<file path="src/rtl/shift_iter.sv">
// Serial shift unit: SL/SRL/SRA/LUI/HAM, one bit position per clock.
// Define SHIFT_ITER_HAM_EN to build the Hamming-weight (HAM) operation.
module shift_iter (
    input  logic        clk,
    input  logic        rst,
    input  logic [31:0] X,
    input  logic [31:0] Y,
    input  logic [2:0]  func,
    input  logic        start,
    output logic [31:0] C,
    output logic        busy,
    output logic        done
);

    typedef enum logic [1:0] {
        S_IDLE,
        S_RUN,
        S_DONE
    } state_t;

    typedef enum logic [2:0] {
        OP_SL,
        OP_SRL,
        OP_SRA,
        OP_LUI,
        OP_HAM
    } op_t;

    state_t      state, state_nx;
    op_t         op, dec_op;
    logic [31:0] acc;
    logic [31:0] acc_ld;
    logic [5:0]  cnt;
    logic [5:0]  n_ld;
    logic [5:0]  sh_n;
    logic [31:0] res;
`ifdef SHIFT_ITER_HAM_EN
    logic [5:0]  hw;
`endif

    // Out-of-range amounts saturate to 32 steps, giving 0 or sign fill.
    assign sh_n = (|Y[31:5]) ? 6'd32 : {1'b0, Y[4:0]};

    always_comb begin
        dec_op = OP_SL;
        acc_ld = X;
        n_ld   = sh_n;
        unique case (1'b1)
            func[2]:          dec_op = OP_SL;
            func == 3'b000:   dec_op = OP_SRL;
            func == 3'b001:   dec_op = OP_SRA;
            func == 3'b010: begin
                dec_op = OP_LUI;
                acc_ld = {Y[15:0], 16'h0000};
                n_ld   = 6'd0;
            end
            func == 3'b011: begin
                dec_op = OP_HAM;
`ifdef SHIFT_ITER_HAM_EN
                n_ld   = 6'd32;
`else
                acc_ld = 32'h0;
                n_ld   = 6'd0;
`endif
            end
            default:          dec_op = OP_SL;
        endcase
    end

`ifdef SHIFT_ITER_HAM_EN
    assign res = (op == OP_HAM) ? {26'h0, hw} : acc;
`else
    assign res = acc;
`endif

    always_ff @(posedge clk or posedge rst) begin
        if (rst) begin
            state <= S_IDLE;
        end else begin
            state <= state_nx;
        end
    end

    always_comb begin
        state_nx = state;
        busy     = 1'b1;
        done     = 1'b0;
        unique case (state)
            S_IDLE: begin
                busy = 1'b0;
                if (start) state_nx = S_RUN;
            end
            S_RUN: begin
                if (cnt == 6'd0) state_nx = S_DONE;
            end
            S_DONE: begin
                done     = 1'b1;
                state_nx = S_IDLE;
            end
            default: state_nx = S_IDLE;
        endcase
    end

    always_ff @(posedge clk or posedge rst) begin
        if (rst) begin
            acc <= 32'h0;
            cnt <= 6'd0;
            op  <= OP_SL;
            C   <= 32'h0;
`ifdef SHIFT_ITER_HAM_EN
            hw  <= 6'd0;
`endif
        end else if (state == S_IDLE && start) begin
            acc <= acc_ld;
            cnt <= n_ld;
            op  <= dec_op;
`ifdef SHIFT_ITER_HAM_EN
            hw  <= 6'd0;
`endif
        end else if (state == S_RUN) begin
            if (cnt != 6'd0) begin
                cnt <= cnt - 6'd1;
                case (op)
                    OP_SL:   acc <= {acc[30:0], 1'b0};
                    OP_SRL:  acc <= {1'b0, acc[31:1]};
                    OP_SRA:  acc <= {acc[31], acc[31:1]};
`ifdef SHIFT_ITER_HAM_EN
                    OP_HAM: begin
                        acc <= {1'b0, acc[31:1]};
                        hw  <= hw + {5'd0, acc[0]};
                    end
`endif
                    default: acc <= acc;
                endcase
            end else begin
                C <= res;
            end
        end
    end

endmodule

</file>
<file path="config.mk">
export PLATFORM = asap7
export DESIGN_NAME = shift_iter
export DESIGN_NICKNAME = d
export VERILOG_FILES = /design/src/rtl/shift_iter.sv
export SDC_FILE = /design/constraint.sdc
export NUM_CORES = 1
export LEC_CHECK = 0
export ABC_AREA = 1
export BUFFER_PORTS_ARGS = -buffer_cell BUFx2_ASAP7_75t_R
export CORE_MARGIN = 1
export CORE_UTILIZATION = 50
export CORNER = TC
export DETAILED_ROUTE_END_ITERATION = 7
export HOLD_SLACK_MARGIN = 6.0
export PLACE_DENSITY_LB_ADDON = 0.25
export SYNTH_ARGS = -nofsm -noshare
export SYNTH_HDL_FRONTEND = slang
export SYNTH_SLANG_ARGS = --single-unit
</file>
<file path="constraint.sdc">
# times in ps, capacitances in fF
create_clock -name clk -period 320 [get_ports clk]
set_input_delay 48 -clock clk [delete_from_list [all_inputs] [get_ports clk]]
set_output_delay 48 -clock clk [all_outputs]
set_load 10 [all_outputs]
</file>
# Word level (Yosys, flattened, before mapping)
# Index checks and enable logic that the tools add are counted.
dict set report totals {
  register_bits 75
  inputBits 70
  output_inout_bits 34
  elab_cells 52
}
dict set report op_classes {
  n_addsub 1
  eq_ne 10
  n_mux 16
  bitwise_logic 2
  n_reduce_logical 17
}
# operator n
set ops {}
lappend ops {{$mux W32} 3}
lappend ops {{$pmux W32 S3} 1}
lappend ops {{$pmux W32 S2} 1}
lappend ops {{$mux W6} 5}
lappend ops {{$reduce_or A27 Y1} 1}
lappend ops {{$pmux W3 S4} 1}
lappend ops {{$eq A3 B2 Y1 const B} 3}
lappend ops {{$eq A3 B1 Y1 const B} 2}
lappend ops {{$logic_not A3 Y1} 2}
lappend ops {{$logic_not A6 Y1} 1}
lappend ops {{$ne A2 B2 Y1 const B} 3}
lappend ops {{$reduce_and A3 Y1} 2}
lappend ops {{$reduce_bool A6 Y1} 1}
lappend ops {{$sub A6 B1 Y6 const B} 1}
lappend ops {{$mux W2} 2}
lappend ops {{$pmux W2 S2} 1}
lappend ops {{$reduce_and A2 Y1} 2}
lappend ops {{$reduce_and A4 Y1} 1}
lappend ops {{$reduce_bool A2 Y1} 2}
lappend ops {{$reduce_bool A4 Y1} 1}
lappend ops {{$reduce_bool A3 Y1} 1}
lappend ops {{$eq A2 B1 Y1 const B} 1}
lappend ops {{$eq A2 B2 Y1 const B} 1}
lappend ops {{$logic_not A2 Y1} 1}
lappend ops {{other kinds (4)} 6}

# Depth between registers and ports, before layout
# Gate-level depths: netlist of the first run.
dict set report logic_depth {
  ltp_word 5
  ltp_mapped 10
  depth_no_buf 8
}

# Worst setup path after synthesis of the first run
# No wires, ideal clock.
dict set report synth_path {
  path_kind {register to register}
  from {reg state[0]}
  to {reg acc[30]}
  setup_time_ps 22.9
  arrival_time_ps 297.4
  t_required_ps 297.1
  setup_slack_ps -0.4
  stages_incl_launch_ff 9
  path_buffers 2
  period_less_slack_ps 320.4
  cell_sequence {DFFASRHQNx1 -> NAND2x2 -> NOR2x2 -> INVx3 -> AND3x1 -> BUFx2 -> BUFx2 -> OAI21x1 -> NAND2x1}
}
dict set report synth_via {
  elab_chain_len 4
  word_cells_on_any_way 8
  cone_classes {eq/ne (1); mux (1); reduce/logical (6)}
}
# element line_no
set synth_rtl {}
lappend synth_rtl {{start, declared} 29} ;# state_t state, state_nx;
lappend synth_rtl {{start signal, assigned} 80} ;# state <= state_nx;
lappend synth_rtl {{$logic_not A2 Y1} 113} ;# end else if (state == S_IDLE && start) begin
lappend synth_rtl {{$logic_and A1 B1 Y1} 113}
lappend synth_rtl {{$reduce_bool A4 Y1 (no line) / $reduce_bool A2 Y1 (equally long branches)} -}
lappend synth_rtl {{$reduce_and A3 Y1 (no line)} -}
lappend synth_rtl {{end signal, assigned} 114} ;# acc <= acc_ld;
lappend synth_rtl {{end signal, assigned} 124} ;# OP_SL: acc <= {acc[30:0], 1'b0};
lappend synth_rtl {{end signal, assigned} 125} ;# OP_SRL: acc <= {1'b0, acc[31:1]};
lappend synth_rtl {{end, declared} 31} ;# logic [31:0] acc;
# Several ways; a longest one is shown, not always the timed one.
# A chain may end at the register's enable or synchronous reset.

# Worst setup path after layout of the first run
dict set report layout_path {
  from {reg cnt[1]}
  to {reg C[16]}
}
dict set report layout_via {
  elab_chain_len 3
}
# element line_no
set layout_rtl {}
lappend layout_rtl {{start, declared} 33} ;# logic [5:0] cnt;
lappend layout_rtl {{start signal, assigned} 115} ;# cnt <= n_ld;
lappend layout_rtl {{start signal, assigned} 122} ;# cnt <= cnt - 6'd1;
lappend layout_rtl {{$reduce_bool A6 Y1} 121} ;# if (cnt != 6'd0) begin
lappend layout_rtl {{$not A1 Y1 (no line)} -}
lappend layout_rtl {{$reduce_and A3 Y1 (no line)} -}
lappend layout_rtl {{end signal, assigned} 136} ;# C <= res;
lappend layout_rtl {{end, declared} 10} ;# output logic [31:0] C,
# No other way between the ends.

==> results of run 1 <==
[sequential cells by signal, indices dropped and copies added (netlist names)]
| register | cells |
|---|---|
| acc | 32 |
| op | 3 |
| C | 32 |
| state | 2 |
| cnt | 6 |
[where the power goes]
part	switching [W]	internal, W	total (W)
Combinational	0.00107	0.000529	0.00160
Clock	0.0000929	0.0000913	0.000184
Sequential	0.0000886	0.000468	0.000556
Total	0.00125	0.00109	0.00234
[cells in the final DEF (no fill, tap or decap), drive strengths merged]
cell and instances:
NOR3 1, OA21 2, OR4 1, NAND3 5, AO21 49, BUF 136
DFFASRHQN 75, XOR2 1, NAND2 111, AOI22 15, AND4 1, INV 102
OAI21 53, AND2 6, OAI22 1, TIEHI 75, AOI21 39, AOI211 1
AO22 1, NOR2 74, OR3 17, AND3 9
[worst paths after layout]
check	to	slack (ps)	depth (start not counted)
worst max-delay path	C[16]	13	7
worst min register to register	op[1]	69	1
max in group asynchronous	cnt[0]	212	4
min in group asynchronous	C[1]	18	3
worst max register to register	C[16]	13	7
worst min-delay path	op[1]	12	3
[metrics by stage]
| stage | power (W) | setup WS (ps) | utilization, % |
|---|---|---|---|
| after global placement | 0.00215 | 38.9 | 60.3 |
| final | 0.00234 | 12.7 | 61.5 |
| after floorplan | 0.00195 | 0.329 | - |
| after CTS | 0.00235 | 29.9 | 61.5 |
| after detailed placement | 0.00217 | 34.0 | 60.3 |
| after global routing | 0.00244 | 9.97 | 61.5 |
[cells by family (layout without fill, tap and decap cells)]
group	after synthesis	in the layout	synth area share, %
flops	75	75	38.4
compound gates	161	161	24.1
simple gates	225	225	27.4
xor+xnor	1	1	0.217
buf+inv	138	238	9.77
other cells	1	75	0.0591
[Yosys cell counts, drive strengths merged]
| master | instances |
|---|---|
| NOR2 | 74 |
| NAND2 | 111 |
| AOI211 | 1 |
| OR3 | 17 |
| OA21 | 2 |
| NOR3 | 1 |
| NAND3 | 5 |
| AND4 | 1 |
| XOR2 | 1 |
| INV | 101 |
| DFFASRHQN | 75 |
| BUF | 37 |
| AO21 | 49 |
| OAI21 | 53 |
| OAI22 | 1 |
| OR4 | 1 |
| AOI22 | 15 |
| AND2 | 6 |
| AOI21 | 39 |
| TIEHI | 1 |
| AND3 | 9 |
| AO22 | 1 |
[critical path, delay by kind of cell, from the launching register on]
family / cells / cell delay, ps
and+or+nand+nor: 5 / 137
DFF: 1 / 68
buffers and inverters: 1 / 31
AOI/OAI and AO/OA: 1 / 21
[repair_timing]
| item | CTS | global route |
|---|---|---|
| hold buffers | 1 | 0 |
| setup buffers | 0 | 0 |
| endpoints found under the hold margin | 17 | 0 |
[metal layers]
layer / global-route usage [%] / vias up / wire length [um]
M2: 21.1 / 2964 / 531
M3: 20.0 / 311 / 762
M1: - / 2147 / -
M4: 2.98 / 65 / 152
M5: 3.68 / 0 / 64
M7: 0 / - / 0
M6: 0 / 0 / 0
[final cells by class]
class	count	share of cell area [%]
clock buffers	13	1.78
clock inverters	1	0.0825
inverters	101	5.05
multi-input cells	387	43.3
flip-flops and latches	75	32.2
well taps	88	2.91
tie cells	75	3.71
repair buffers	123	10.9
==> out/qor.yml, run 1 <==
status: "completed"
synthTopCellsByArea: "DFFASRHQNx1 (38%), NAND2x1 (13%), NOR2x1 (8.6%), OAI21x1 (8.4%), AOI21x1 (6.1%)"
grt_max_degree: 52
ios: 104
drt-pass1-iter-count: 4
syn_area_um2: 74.0
critical_path_class: "reg2reg"
grt_setup_unrepaired: "no"
worstPathMaxFanout: 51
wl_per_cell_um: 1.75
setup_tns_ps: 0
yosysTopAreaCellShare_pct: 38.4
start_kind: "register"
hold_ws_ps: 11.9
dieArea_um2: 201
vias_per_cell: 6.36
area_growth_pct: 19.4
cts_buffers: 9
critPathCaptureType: "register"
fin_crit_sh_pct: 96.0
clk_latency_ps: 63
cpMaxStageDelayCell: "DFFASRHQNx1"
ant_nets: 0
root_buffer: "BUFx4"
start_util_pct: 51.5
clock_path_buffers: 2
num-fill-cells: 816
htree_levels: 3
skew_ps: 3.81
ir_worst_vdd_v: 0.00661
ys_seq_area_share_pct: 38.4
grt_pass1_wl_um: 2480
hpwl_um: 1140
rows: 44
drv_cap: 0
syn-instance-count: 601
vias: 5487
port_buffers: 103
avgSynthCellArea_um2: 0.123
worstSetupStartpoint: "cnt[1]"
grt.overflow.total: 0
min-delay-start: "func[2]"
drtIter0Drc: 100
drcViolationCount: 0
tightestPinTransition_ps: 123
p_leak_nw: 56.6
nets: 842
num_antenna_cells: 0
stdcell_area_um2: 88.3
powerDensity_mw_per_mm2: 26500
min_path_type: "in2reg"
path_clk_slew_ps: 23
cp_cell_sequence: "NAND2x1 -> NOR3x1 -> NAND3x1 -> NOR2x1 -> BUFx6f -> NOR2x1 -> AO21x1"
max_freq_mhz: 3250
post_cts_resized: 0
dp_cells: 848
grt_pass1_vias: 5270
worstPathRequired_ps: 365
gp_congestion: 0.580
fin_crit_ps: 307
grt_usage_pct: 9.76
synth_top_area_cell: "DFFASRHQNx1"
hold_viol: 0
stdcell_count: 863
clkSinkCount: 75
setup_viol: 0
wl_um: 1510
rr_startpoint: "cnt[1]"
die_w_um: 14.2
seq_area_um2: 28.4
placed_cell_area_um2: 86.6
crit_top_cell: "NOR2x1"
max_slew_margin_pct: 61.6
slew_violations: 0
yosys_warnings: 1
multiInputGateArea_um2: 38.3
drive_gt1_share_pct: 19.4
cts_tree: "done"
core_area_um2: 144
yosysUniqueCellTypes: 26
arrival_ps: 353
max_stage_delay_ps: 68
synth.ff_latch_count: 75
die_h_um: 14.2
(Power assumes the default switching activity.)
==> run 2: changes to the inputs <==
--- a/config.mk
+++ b/config.mk
@@ -8,7 +8,7 @@
 export ABC_AREA = 1
 export BUFFER_PORTS_ARGS = -buffer_cell BUFx2_ASAP7_75t_R
 export CORE_MARGIN = 1
-export CORE_UTILIZATION = 50
+export CORE_UTILIZATION = 45
 export CORNER = TC
 export DETAILED_ROUTE_END_ITERATION = 7
 export HOLD_SLACK_MARGIN = 6.0
==> out/qor.yml, run 2 (synthesis gave the netlist of run 1 again) <==
status: "completed"
cpMaxStageDelayCell: "DFFASRHQNx1"
ant_nets: 0
layout_commonest_cell: "NAND2x1"
grt_pass1_vias: 5359
clk_latency_ps: 64
cp_cell_sequence: "INVx1 -> NOR3x1 -> NAND3x1 -> NOR2x1 -> BUFx6f -> NOR2x1 -> AO21x1"
cts_hold_buffers: 1
p_leak_nw: 56.4
cp_top_family: "simple AND/OR/NAND/NOR gates"
skew_ps: 4.52
post_cts_resized: 0
min-delay-start: "Y[4]"
grt.overflow.total: 0
start_kind: "register"
gp_congestion: 0.550
grt_max_degree: 49
drt-pass1-iter-count: 3
cts_tree: "done"
rr_startpoint: "cnt[3]"
vias: 5483
nets: 841
drcViolationCount: 0
max_slew_margin_pct: 65.1
hpwl_um: 1140
max_freq_mhz: 3390
worstSetupStartpoint: "cnt[3]"
setup_tns_ps: 0
powerDensity_mw_per_mm2: 26400
port_buffers: 103
grt_setup_unrepaired: "no"
ir_worst_vdd_v: 0.00814
cts_setup_buffers: 0
crit_top_cell: "NOR2x1"
worstPathRequired_ps: 366
drv_cap: 0
grt_usage_pct: 8.66
min_path_type: "in2reg"
die_w_um: 14.8
slew_violations: 0
cts_buffers: 9
hold_viol: 0
start_util_pct: 45.8
worstPathMaxFanout: 48
fin_crit_ps: 295
htree_levels: 3
critical_path_class: "reg2reg"
area_growth_pct: 19.6
max_stage_delay_ps: 75
ios: 104
path_clk_slew_ps: 24
dieArea_um2: 220
wl_per_cell_um: 1.74
grt_pass1_wl_um: 2520
report.power.total_w: 0.00233
fin_crit_sh_pct: 92.2
drtIter0Drc: 128
path_buf_inv: 2
rows: 47
die_h_um: 14.8
num_antenna_cells: 0
setup_slack_ps: 24.9
wl_um: 1520
reg_top3: "C: 32 flops, acc: 32 flops, cnt: 6 flops"
setup_viol: 0
clock_path_buffers: 2
layout_common_cells: "NAND2x1 (110), BUFx2 (106), INVx1 (99)"
clkSinkCount: 75
fin_util_pct: 54.7
critPathCaptureType: "register"
root_buffer: "BUFx4"
drive_gt1_share_pct: 19.5
arrival_ps: 341
tightestPinTransition_ps: 112
vias_per_cell: 6.30
core_area_um2: 162
place_ws_ps: 32.1
## run 2: changes by cell type in the layout (fill, tap and decap cells not counted)
cell	previous run	this run
BUFx6f	7	6
BUFx10	2	1
INVx3	2	3
BUFx8	1	2
BUFx3	12	11
INVx4	0	1
BUFx2	105	106
## run 2: final timing paths
path | endpoint | slack, ps | depth (start not counted)
worst max-delay path | C[30] | 25 | 7
worst min-delay path | cnt[4] | 10 | 3
worst max register to register | C[30] | 25 | 7
worst min register to register | op[1] | 69 | 1
max in group asynchronous | acc[1] | 214 | 4
min in group asynchronous | C[0] | 13 | 3
## run 2: power breakdown
group	total (W)	internal, W	switching, W
Sequential	0.000555	0.000468	0.0000874
Combinational	0.00159	0.000520	0.00107
Clock	0.000190	0.0000913	0.0000986
Total	0.00233	0.00108	0.00126
## run 2: worst register-to-register path, stage delays in order, from the launching register on
cell         delay [ps]
DFFASRHQNx1          75
INVx1                26
NOR3x1               31
NAND3x1              29
NOR2x1               23
BUFx6f               39
NOR2x1               34
AO21x1               20
## run 2: area by class of cell
class	instances	area, um2
Fill cell	925	73.2
Multi-Input combinational cell	387	38.3
Sequential cell	75	28.4
Timing Repair Buffer	122	9.49
Inverter	101	4.46
Tie cell	75	3.28
Tap cell	94	2.74
Clock buffer	13	1.55
Clock inverter	3	0.233
## run 2: layer usage
layer	track usage [%]	wire length [um]	share of wire [%]	vias up
M7	0	0	0	-
M6	0	0	0	0
M5	3.36	62	4.1	0
M4	2.49	145	9.6	64
M3	17.5	754	50	326
M2	19.0	554	37	2946
M1	-	-	-	2147
## run 2: metrics by stage
| stage | instances | hold slack [ps] | cell area (um2) |
|---|---|---|---|
| floorplan | 675 | 58.1 | 77.2 |
| global placement | 852 | 68.8 | 86.5 |
| detailed placement | 852 | 69.1 | 86.5 |
| CTS | 869 | 6.76 | 88.4 |
| global route | 870 | 8.60 | 88.5 |
| finish | 870 | 10.0 | 88.5 |
==> run 3: changes to the inputs <==
--- a/config.mk
+++ b/config.mk
@@ -6,11 +6,11 @@
 export NUM_CORES = 1
 export LEC_CHECK = 0
 export ABC_AREA = 1
-export BUFFER_PORTS_ARGS = -buffer_cell BUFx2_ASAP7_75t_R
 export CORE_MARGIN = 1
 export CORE_UTILIZATION = 45
 export CORNER = TC
 export DETAILED_ROUTE_END_ITERATION = 7
+export DONT_BUFFER_PORTS = 1
 export HOLD_SLACK_MARGIN = 6.0
 export PLACE_DENSITY_LB_ADDON = 0.25
 export SYNTH_ARGS = -nofsm -noshare
==> out/qor.yml, run 3 (synthesis gave the netlist of run 1 again) <==
status: "completed"
drtIter0Drc: 140
gp_congestion: 0.559
setup_viol: 0
max_stage_delay_ps: 69
grt_max_degree: 66
r2r_slack_ps: 19
clkSinkCount: 75
swShare_pct: 55.7
vias: 5261
cts_setup_buffers: 0
reg2reg_depth: 7
pwr-share-clk_pct: 7.7
max_slew_margin_pct: 58.3
die_w_um: 14.8
fin_crit_ps: 301
hpwl_um: 1100
core_area_um2: 162
path_buf_inv: 1
slew_violations: 0
htree_levels: 3
p_int_w: 0.000994
tightestPinTransition_ps: 133
ios: 104
crit_top_cell: "NOR2x1"
arrival_ps: 348
rr_startpoint: "cnt[1]"
max_freq_mhz: 3330
stdcell_count: 803
fin_crit_sh_pct: 93.9
ir_worst_vdd_v: 0.00605
stdcell_area_um2: 83.3
rows: 47
drv_cap: 0
worstPathRequired_ps: 367
start_util_pct: 45.8
min_path_type: "in2reg"
wl_um: 1500
dieArea_um2: 220
path_clk_slew_ps: 26
grt_pass1_vias: 4960
cpMaxStageDelayCell: "DFFASRHQNx1"
critical_path_class: "reg2reg"
whs_path_depth: 4
wl_per_cell_um: 1.87
fin_util_pct: 51.5
nets: 774
clock_path_buffers: 2
port_buffers: 0
min-delay-start: "X[29]"
drt-pass1-iter-count: 3
num-fill-cells: 877
drive_gt1_share_pct: 11.8
worstPathMaxFanout: 40
seqPwrFrac_pct: 24.7
hold_ws_ps: 7.88
post_cts_resized: 0
grt.overflow.total: 0
rr_endpoint: "C[22]"
grt_pass1_wl_um: 2440
reg_top3: "C: 32 flops, acc: 32 flops, cnt: 6 flops"
p_comb_share_pct: 67.6
skew_ps: 5.12
area_growth_pct: 12.6
vias_per_cell: 6.55
hold_viol: 0
power.switching_w: 0.00125
p_leak_nw: 51.0
placed_cell_area_um2: 79.2
root_buffer: "BUFx4"
grt_usage_pct: 8.49
cp_top_family: "simple AND/OR/NAND/NOR gates"
die_h_um: 14.8
layout_common_cells: "NAND2x1 (110), INVx1 (99), DFFASRHQNx1 (75), TIEHIx1 (75), NOR2x1 (73)"
cts_buffers: 9
cp_cell_sequence: "NAND2x1 -> NOR3x1 -> NAND3x1 -> NOR2x1 -> BUFx6f -> NOR2x1 -> AO21x1"
cts_tree: "done"
drcViolationCount: 0
setup_tns_ps: 0
ant_nets: 0
layout_commonest_cell: "NAND2x1"
grt_setup_unrepaired: "no"
dp_cells: 751
start_kind: "register"
powerDensity_mw_per_mm2: 26900
num_antenna_cells: 0
cts_hold_buffers: 32
clk_latency_ps: 66
critPathCaptureType: "register"
hold_path_end: "acc[29]"
-- run 3: cell types whose count changed in the layout (fill, tap and decap cells not counted) --
cell,before,now
BUFx2,106,36
BUFx3,11,14
INVx6,0,1
BUFx8,2,0
INVx3,3,4
INVx4,1,0
BUFx10,1,0
INVx5,0,3
BUFx6f,6,5
-- run 3: final cells by class --
cell class                      instances  area (um2)  share of cell area (%)
Clock buffer                            9       0.919                    1.10
Clock inverter                          7       0.642                   0.770
Inverter                              101        4.46                    5.35
Multi-Input combinational cell        387        38.3                    45.9
Sequential cell                        75        28.4                    34.1
Tap cell                               94        2.74                    3.29
Tie cell                               75        3.28                    3.94
Timing Repair Buffer                   55        4.58                    5.49
-- run 3: routing by layer --
metal / track usage, % / vias up / routed length [um]
M7: 0 / - / 0
M6: 0 / 0 / 0
M5: 2.83 / 0 / 58
M4: 3.19 / 59 / 128
M3: 16.0 / 265 / 714
M2: 19.8 / 2924 / 597
M1: - / 2013 / -
-- run 3: stage by stage --
| stage | worst slack, ps | total power, W |
|---|---|---|
| after floorplan | 0.329 | 0.00195 |
| after global placement | 38.9 | 0.00206 |
| after detailed placement | 30.1 | 0.00207 |
| after CTS | 30.1 | 0.00225 |
| after global routing | 10.4 | 0.00234 |
| final | 19.5 | 0.00225 |
-- run 3: power groups by stage --
stage	Sequential [W]	Clock, W	Combinational [W]
after global routing	0.000563	0.000186	0.00159
after global placement	0.000563	0	0.00149
final	0.000555	0.000174	0.00152
after floorplan	0.000554	0	0.00140
after CTS	0.000556	0.000177	0.00152
after detailed placement	0.000564	0	0.00151
-- run 3: worst reg2reg max path, stage delays in order, from the launching register on --
cell         delay [ps]
DFFASRHQNx1          69
NAND2x1              33
NOR3x1               32
NAND3x1              27
NOR2x1               22
BUFx6f               31
NOR2x1               50
AO21x1               20
-- run 3: how the worst max path moves through the flow --
stage              from      end  slack [ps]  cells past startpoint
6_report         cnt[1]    C[22]          19                      7
5_1_grt          cnt[1]    C[22]          10                      7
4_1_cts          cnt[1]   acc[0]          30                      8
3_5_place_dp     cnt[1]  acc[12]          30                      8
3_3_place_gp     cnt[1]  acc[20]          39                      8
2_1_floorplan  state[0]  acc[30]         0.3                      8
